**src/rtl/alu_arbiter.sv**
```systemverilog
// alu_arbiter: shares one registered ALU between two requesters using round-robin grants.
// Each requester has its own status context, which is fed to the ALU and updated from it.
module alu_arbiter #(
    parameter logic [4:0] STATUS_INIT = 5'b00000
) (
    input  logic        clk,
    input  logic        rst,
    input  logic        req0_valid,
    input  logic        req1_valid,
    output logic        req0_ready,
    output logic        req1_ready,
    input  logic [4:0]  req0_op,
    input  logic [4:0]  req1_op,
    input  logic [15:0] req0_a,
    input  logic [15:0] req0_b,
    input  logic [15:0] req1_a,
    input  logic [15:0] req1_b,
    output logic [15:0] alu_a,
    output logic [15:0] alu_b,
    output logic [4:0]  alu_op,
    output logic [4:0]  alu_status_in,
    input  logic [15:0] alu_c0,
    input  logic [15:0] alu_c1,
    input  logic [4:0]  alu_status_out,
    output logic        rsp_valid,
    input  logic        rsp_ready,
    output logic        rsp_id,
    output logic [15:0] rsp_c0,
    output logic [15:0] rsp_c1,
    output logic [4:0]  rsp_status,
    output logic        busy
);

    typedef enum logic [1:0] {
        IDLE  = 2'd0,
        ISSUE = 2'd1,
        CAPT  = 2'd2,
        RESP  = 2'd3
    } state_t;

    state_t      state_r;
    state_t      state_nxt_s;
    logic        last_grant_r;
    logic        grant_id_r;
    logic [4:0]  op_r;
    logic [15:0] a_r;
    logic [15:0] b_r;
    logic [4:0]  ctx0_r;
    logic [4:0]  ctx1_r;
    logic        rsp_id_r;
    logic [15:0] rsp_c0_r;
    logic [15:0] rsp_c1_r;
    logic [4:0]  rsp_status_r;
    logic        any_req_s;
    logic        pick_s;
    logic        accept_s;
    logic        capture_s;

    // Round-robin pick: on a tie the requester that did not win last time goes.
    always_comb begin
        any_req_s = 1'b0;
        pick_s    = 1'b0;
        if (req0_valid && req1_valid) begin
            any_req_s = 1'b1;
            pick_s    = ~last_grant_r;
        end else if (req0_valid) begin
            any_req_s = 1'b1;
            pick_s    = 1'b0;
        end else if (req1_valid) begin
            any_req_s = 1'b1;
            pick_s    = 1'b1;
        end else begin
            any_req_s = 1'b0;
            pick_s    = 1'b0;
        end
    end

    // State register.
    always_ff @(posedge clk) begin
        if (rst) begin
            state_r <= IDLE;
        end else begin
            state_r <= state_nxt_s;
        end
    end

    // Next-state logic; RESP waits for the consumer before arbitration resumes.
    always_comb begin
        state_nxt_s = state_r;
        case (state_r)
            IDLE: begin
                if (any_req_s) begin
                    state_nxt_s = ISSUE;
                end else begin
                    state_nxt_s = IDLE;
                end
            end
            ISSUE:   state_nxt_s = CAPT;
            CAPT:    state_nxt_s = RESP;
            RESP: begin
                if (rsp_ready) begin
                    state_nxt_s = IDLE;
                end else begin
                    state_nxt_s = RESP;
                end
            end
            default: state_nxt_s = IDLE;
        endcase
    end

    // Output decode: grant strobe in IDLE, capture strobe in CAPT.
    always_comb begin
        accept_s  = 1'b0;
        capture_s = 1'b0;
        case (state_r)
            IDLE:    accept_s  = any_req_s & ~rst;
            CAPT:    capture_s = ~rst;
            default: begin
                accept_s  = 1'b0;
                capture_s = 1'b0;
            end
        endcase
    end

    assign req0_ready = accept_s & ~pick_s;
    assign req1_ready = accept_s & pick_s;
    assign rsp_valid  = (state_r == RESP);
    assign busy       = (state_r != IDLE);

    // Latch the winning request; the ALU sees only these registers.
    always_ff @(posedge clk) begin
        if (rst) begin
            op_r         <= 5'd0;
            a_r          <= 16'd0;
            b_r          <= 16'd0;
            grant_id_r   <= 1'b0;
            last_grant_r <= 1'b1;
        end else if (accept_s) begin
            op_r         <= pick_s ? req1_op : req0_op;
            a_r          <= pick_s ? req1_a  : req0_a;
            b_r          <= pick_s ? req1_b  : req0_b;
            grant_id_r   <= pick_s;
            last_grant_r <= pick_s;
        end
    end

    // Per-requester status contexts; only the granted one is ever written.
    always_ff @(posedge clk) begin
        if (rst) begin
            ctx0_r <= STATUS_INIT;
            ctx1_r <= STATUS_INIT;
        end else if (capture_s) begin
            if (grant_id_r) begin
                ctx1_r <= alu_status_out;
            end else begin
                ctx0_r <= alu_status_out;
            end
        end
    end

    // Response capture from the ALU result registers.
    always_ff @(posedge clk) begin
        if (rst) begin
            rsp_id_r     <= 1'b0;
            rsp_c0_r     <= 16'd0;
            rsp_c1_r     <= 16'd0;
            rsp_status_r <= 5'd0;
        end else if (capture_s) begin
            rsp_id_r     <= grant_id_r;
            rsp_c0_r     <= alu_c0;
            rsp_c1_r     <= alu_c1;
            rsp_status_r <= alu_status_out;
        end
    end

    assign alu_a         = a_r;
    assign alu_b         = b_r;
    assign alu_op        = op_r;
    assign alu_status_in = grant_id_r ? ctx1_r : ctx0_r;
    assign rsp_id        = rsp_id_r;
    assign rsp_c0        = rsp_c0_r;
    assign rsp_c1        = rsp_c1_r;
    assign rsp_status    = rsp_status_r;

endmodule

```
**config.mk**
```make
export PLATFORM = ihp-sg13g2
export DESIGN_NAME = alu_arbiter
export DESIGN_NICKNAME = d
export VERILOG_FILES = /design/src/rtl/alu_arbiter.sv
export SDC_FILE = /design/constraint.sdc
export NUM_CORES = 1
export LEC_CHECK = 0
export BUFFER_PORTS_ARGS = -buffer_cell sg13g2_buf_4
export CAP_MARGIN = 20
export CORE_MARGIN = 20
export CORE_UTILIZATION = 37
export DETAILED_ROUTE_END_ITERATION = 10
export SLEW_MARGIN = 10
export SYNTH_ARGS = -nofsm -noshare
export SYNTH_HDL_FRONTEND = slang
export SYNTH_SLANG_ARGS = --single-unit
```
**constraint.sdc**
```tcl
create_clock -name clk -period 2.1 [get_ports clk]
set_input_delay 0 -clock clk [delete_from_list [all_inputs] [get_ports clk]]
set_output_delay 0 -clock clk [all_outputs]
set_load 0.1 [all_outputs]
```
==> results of run 1 <==
==> cell families (layout without fill, tap and decap cells) <==
| family | Yosys count | after routing | share of synthesized area, % |
|---|---|---|---|
| muxes | 15 | 15 | 3.68 |
| and+or+nand+nor | 176 | 176 | 19.0 |
| AOI/OAI and AO/OA | 79 | 79 | 10.7 |
| other | 1 | 89 | 0.0980 |
| buffers and inverters | 33 | 373 | 7.62 |
| DFF | 89 | 89 | 58.9 |
==> worst paths after layout <==
check	start	to	slack [ps]
min	req0_valid	last_grant_r$_SDFFE_PP1P_	70
max reg2reg	state_r[1]$_SDFF_PP0_	alu_a[14]$_SDFFE_PP0P_	330
min reg2reg	alu_op[4]$_SDFFE_PP0P_	alu_op[4]$_SDFFE_PP0P_	290
max	state_r[1]$_SDFF_PP0_	alu_a[14]$_SDFFE_PP0P_	330
==> power by group through the flow <==
stage / Combinational [mW] / Sequential, mW / Clock, mW
2_1_floorplan: 0.229 / 2.90 / 0
3_3_place_gp: 0.891 / 2.53 / 0
3_5_place_dp: 0.896 / 2.53 / 0
4_1_cts: 1.04 / 2.51 / 1.71
5_1_grt: 1.09 / 2.52 / 1.76
6_report: 1.04 / 2.51 / 1.67
==> cell type report <==
| type | instances | share of cell area, % |
|---|---|---|
| repair buffers | 346 | 37.6 |
| tie cells | 89 | 4.87 |
| multi-input cells | 270 | 18.6 |
| flip-flops and latches | 89 | 32.9 |
| inverters | 3 | 0.123 |
| clock buffers | 17 | 5.65 |
| clock inverters | 7 | 0.287 |
==> what timing repair did <==
item / CTS / global route
endpoints found under the hold margin: 87 / 0
hold buffers: 113 / 0
setup buffers: 0 / 0
==> sequential cells by signal, summed over array words and instances (netlist names) <==
| register | cells |
|---|---|
| alu_a | 16 |
| alu_b | 16 |
| rsp_c0 | 16 |
| rsp_c1 | 16 |
| alu_op | 5 |
| ctx0_r | 5 |
| ctx1_r | 5 |
| rsp_status | 5 |
| state_r | 2 |
| grant_id_r | 1 |
| last_grant_r | 1 |
| rsp_id | 1 |
==> placed cells by master (no fill, tap or decap), types with 4 or more instances in the layout <==
cell type,count
mux2_1,15
nand2_1,114
nor2_1,4
a22oi_1,38
dfrbpq_1,89
nand2b_1,38
buf_1,32
dlygate4sd3_1,113
o21ai_1,37
tiehi,89
and3_1,4
buf_4,199
buf_16,16
nor2b_1,10
inv_1,10
==> worst max-delay path, delay by kind of cell, from the launching register on <==
| kind | cells | cell delay, ps |
|---|---|---|
| AOI/OAI and AO/OA | 1 | 100 |
| buffers and inverters | 4 | 940 |
| DFF | 1 | 230 |
| and+or+nand+nor | 3 | 380 |
==> layer usage <==
layer / track usage [%] / vias up / wire length, um
Metal1: - / 2148 / -
Metal2: 24.3 / 1747 / 12100
Metal3: 11.1 / 58 / 7540
Metal4: 0.149 / 0 / 531
Metal5: 0 / - / 0
==> impl_metrics.py, run 1 <==
metrics = {
    "run_status": {
        "status": "finished with violations",
        "violations": "max-fanout violations",
    },
    "clocking": {
        "cts.reportedPaths.clkPinSlew_ps": 30,
        "cts_buffers": 17,
        "htreeDepth": 4,
        "clk_latency_ps": 290,
        "clock-sinks": 89,
        "cts.path.max_buffers": 2,
        "tritoncts": "built",
        "root_buffer": "buf_8",
        "ctsResizeCount": 0,
    },
    "placed_design": {
        "place.gp.congestion": 0.574,
        "dpl.hpwl_mm": 15.2,
        "port_buffers": 199,
        "place_inst": 684,
        "dp_slack_ps": 751,
        "placed_cell_area_um2": 10600,
    },
    "timing": {
        "max_freq_ghz": 0.567,
        "tightest_slew_ps": 222,
        "setup_slack_ps": 335,
        "drv_fanout": 1,
        "hold_viol_final": 0,
        "finalCritPeriodShare_pct": 84.1,
        "setup_viol": 0,
        "rsz0062_at_grt": "no",
        "tns_ps": 0,
        "max-slew-margin-rel_pct": 91.1,
        "finClkSkew_ps": 6.88,
        "period_needed_ps": 1770,
        "final-max-slew-violation-count": 0,
        "whs_ps": 67.8,
    },
    "global_route": {
        "overflow": 0,
        "grt_pass1_vias": 4320,
        "antenna_found_initial": 0,
        "grt_max_degree": 17,
        "grt_use_total_pct": 8.47,
        "grt_pass1_wl_mm": 31.4,
    },
    "synth": {
        "synth_top_cell_area_share_pct": 58.9,
        "seq_area_frac_synth_pct": 58.9,
        "yosysWarnings": 1,
        "netlist_area_um2": 7400,
        "synth.area.top_cells": "dfrbpq_1, nand2_1, a22oi_1",
        "syn_avg_cell_area_um2": 18.8,
        "yosys-top-cells-count": "nand2_1, dfrbpq_1, a22oi_1, nand2b_1, o21ai_1",
        "synth-seq-cells": 89,
        "synthCells": 393,
        "synth_top_area_cell": "dfrbpq_1",
        "synth.distinct_cells": 24,
        "synth_most_common_cell": "nand2_1",
        "synth_ff_type": "dfrbpq_1",
    },
    "drt": {
        "final_antenna_net_count": 0,
        "vias_per_cell": 4.81,
        "drtIter0Drc": 135,
        "finalWirelength_mm": 20.2,
        "vias": 3953,
        "wl_per_cell_um": 24.6,
        "firstDrtPassIters": 4,
        "drc": 0,
    },
    "power": {
        "comb_power_share_pct": 20.0,
        "p_total_mw": 5.22,
        "seq_power_share_pct": 48.1,
        "irDropWorstVdd_uv": 9180,
        "switching_share_pct": 22.9,
        "p_leak_nw": 515,
        "p_int_mw": 4.03,
        "switchingPower_mw": 1.19,
        "clkPwrFrac_pct": 32.0,
        "powerDensity_nw_per_um2": 394,
    },
    "critical_path": {
        "worstPathArrival_ps": 1940,
        "slowest_delay_ps": 410,
        "crit_type": "reg2reg",
        "cp-end-kind": "flop",
        "path_common_cell": "buf_1",
        "critPathSlowestCell": "dlygate4sd3_1",
        "cp_max_fo": 8,
        "crit_chain": "nor3_2 -> and3_1 -> buf_1 -> buf_1 -> buf_1 -> a22oi_1 -> dlygate4sd3_1 -> nand2_1",
        "critPathLaunchType": "flop",
        "critPathRequiredTime_ps": 2270,
        "reg2reg_depth": 8,
    },
    "cells_and_area": {
        "seq_area_um2": 4360,
        "fin_util_pct": 69.1,
        "final_net_count": 932,
        "final-instance-count-excl-fill": 821,
        "drive_gt1_share_pct": 26.9,
        "n_fill_cell": 851,
        "diodes": 0,
        "final_area_um2": 13300,
        "area_growth_pct": 79.2,
        "multi_input_area_um2": 2470,
    },
    "min_path": {
        "hold_depth": 3,
        "hp-class": "in2reg",
    },
    "die": {
        "placeableCoreArea_um2": 19200,
        "dieArea_um2": 32900,
        "top_level_ports": 200,
        "die_x_um": 181,
        "die-height_um": 181,
        "rows": 36,
        "start_util_pct": 38.6,
        "n_tap_cell": 0,
    },
    "flow_run": {
        "max_cap_violations": 0,
    },
}
Power figures use the tool's default switching activity.
==> run 2: changes to the inputs <==
Clock period 2.1 ns to 1.71 ns, I/O delays scaled along.
==> run 2 against run 1 <==
The flow still finishes with violations (max-fanout violations). Global-route usage is 0.086 points lower. First-iteration DRC count is 59% higher. Cell count is 0.73% higher. Critical endpoint is now alu_op[2]$_SDFFE_PP0P_. Largest power group unchanged. Highest routed layer unchanged.
==> impl_metrics.py, run 2 (synthesized netlist as in run 1, its figures left out) <==
metrics = {
    "run_status": {
        "status": "finished with violations",
        "violations": "max-fanout violations",
    },
    "cells_and_area": {
        "n_fill_cell": 843,
        "final_common_cell": "buf_4",
        "area_growth_pct": 79.9,
        "drive_gt1_share_pct": 27.0,
        "layout_common_cells": "buf_4, nand2_1, dlygate4sd3_1",
        "seq_area_um2": 4360,
        "final_net_count": 938,
        "multi_input_area_um2": 2470,
        "fin_util_pct": 69.4,
        "diodes": 0,
    },
    "drt": {
        "vias": 4023,
        "finalWirelength_mm": 20.2,
        "firstDrtPassIters": 4,
        "drtIter0Drc": 215,
        "wl_per_cell_um": 24.5,
        "final_antenna_net_count": 0,
        "vias_per_cell": 4.86,
        "drc": 0,
    },
    "placed_design": {
        "dpl.hpwl_mm": 15.1,
        "place.gp.congestion": 0.581,
        "port_buffers": 199,
    },
    "timing": {
        "hold_viol_final": 0,
        "finClkSkew_ps": 6.58,
        "final-max-slew-violation-count": 0,
        "rsz0062_at_grt": "no",
        "max_freq_ghz": 0.638,
        "setup_viol": 0,
        "finalCritPeriodShare_pct": 91.7,
        "tightest_slew_ps": 216,
        "period_needed_ps": 1570,
        "tns_ps": 0,
        "drv_fanout": 1,
        "max-slew-margin-rel_pct": 91.4,
    },
    "flow_run": {
        "max_cap_violations": 0,
    },
    "clocking": {
        "postCtsSetupRepairBufs": 0,
        "cts_buffers": 17,
        "root_buffer": "buf_8",
        "clock-sinks": 89,
        "cts.path.max_buffers": 2,
        "htreeDepth": 4,
        "cts.reportedPaths.clkPinSlew_ps": 30,
        "tritoncts": "built",
        "clk_latency_ps": 300,
    },
    "global_route": {
        "grt_pass1_wl_mm": 31.1,
        "grt_pass1_vias": 4309,
        "antenna_found_initial": 0,
        "grt_use_total_pct": 8.39,
        "overflow": 0,
        "grt_max_degree": 17,
    },
    "die": {
        "die_x_um": 181,
        "placeableCoreArea_um2": 19200,
        "dieArea_um2": 32900,
        "n_tap_cell": 0,
        "top_level_ports": 200,
        "start_util_pct": 38.6,
        "die-height_um": 181,
        "rows": 36,
    },
    "critical_path": {
        "crit_type": "reg2reg",
        "worstPathArrival_ps": 1740,
        "cp_max_fo": 8,
        "critPathRequiredTime_ps": 1880,
        "reg2reg_depth": 7,
        "critPathLaunchType": "flop",
        "cp-end-kind": "flop",
    },
    "min_path": {
        "hp-class": "in2reg",
        "hold_depth": 4,
    },
    "power": {
        "p_leak_nw": 513,
        "powerDensity_nw_per_um2": 482,
        "irDropWorstVdd_uv": 4920,
    },
}
-- run 2: critical path: stages (launching register included) --
cell	delay (ps)
dfrbpq_1	230
nor3_2	130
and3_2	220
buf_2	160
buf_1	180
a22oi_1	110
dlygate4sd3_1	400
nand2_1	40
-- run 2: layer usage --
metal / vias to the layer above / GRT usage [%] / share of wire (%) / wire length, um
Metal1: 2156 / - / - / -
Metal2: 1797 / 23.8 / 61 / 12300
Metal3: 70 / 11.1 / 36 / 7340
Metal4: 0 / 0.271 / 2.9 / 579
Metal5: - / 0 / 0 / 0
-- run 2: stage by stage --
stage	worst slack (ps)	std cells	instance area [um^2]	total power [mW]	hold slack (ps)
after floorplan	738	481	8040	3.84	95.6
after global placement	537	689	10700	4.20	160
after detailed placement	495	689	10700	4.21	164
after CTS	111	827	13300	6.46	46.8
after global routing	24.0	827	13300	6.61	73.4
final	142	827	13300	6.42	67.2
-- run 2: power breakdown --
part / switching (mW) / internal (mW)
clock: 0.645 / 1.41
sequential: 0.0606 / 3.02
combinational: 0.766 / 0.517
total: 1.47 / 4.95
-- run 2: timing repair --
action                     CTS  global route
setup endpoints to repair    0             1
hold buffers               114             0
hold endpoints to repair    86             0
resized for setup            0             1
-- run 2: cell type report --
type,count,area share [%]
tie,89,4.85
sequential,89,32.7
inverter,3,0.123
timing repair buffer,352,37.8
clock inverter,7,0.286
clock buffer,17,5.63
multi-input combinational,270,18.6
-- run 2: worst paths after layout --
kind	from	end	slack, ps
worst min register to register	alu_a[10]$_SDFFE_PP0P_	alu_a[10]$_SDFFE_PP0P_	290
worst max-delay path	state_r[1]$_SDFF_PP0_	alu_op[2]$_SDFFE_PP0P_	140
worst min-delay path	req1_valid	state_r[0]$_SDFF_PP0_	70
worst max register to register	state_r[1]$_SDFF_PP0_	alu_op[2]$_SDFFE_PP0P_	140
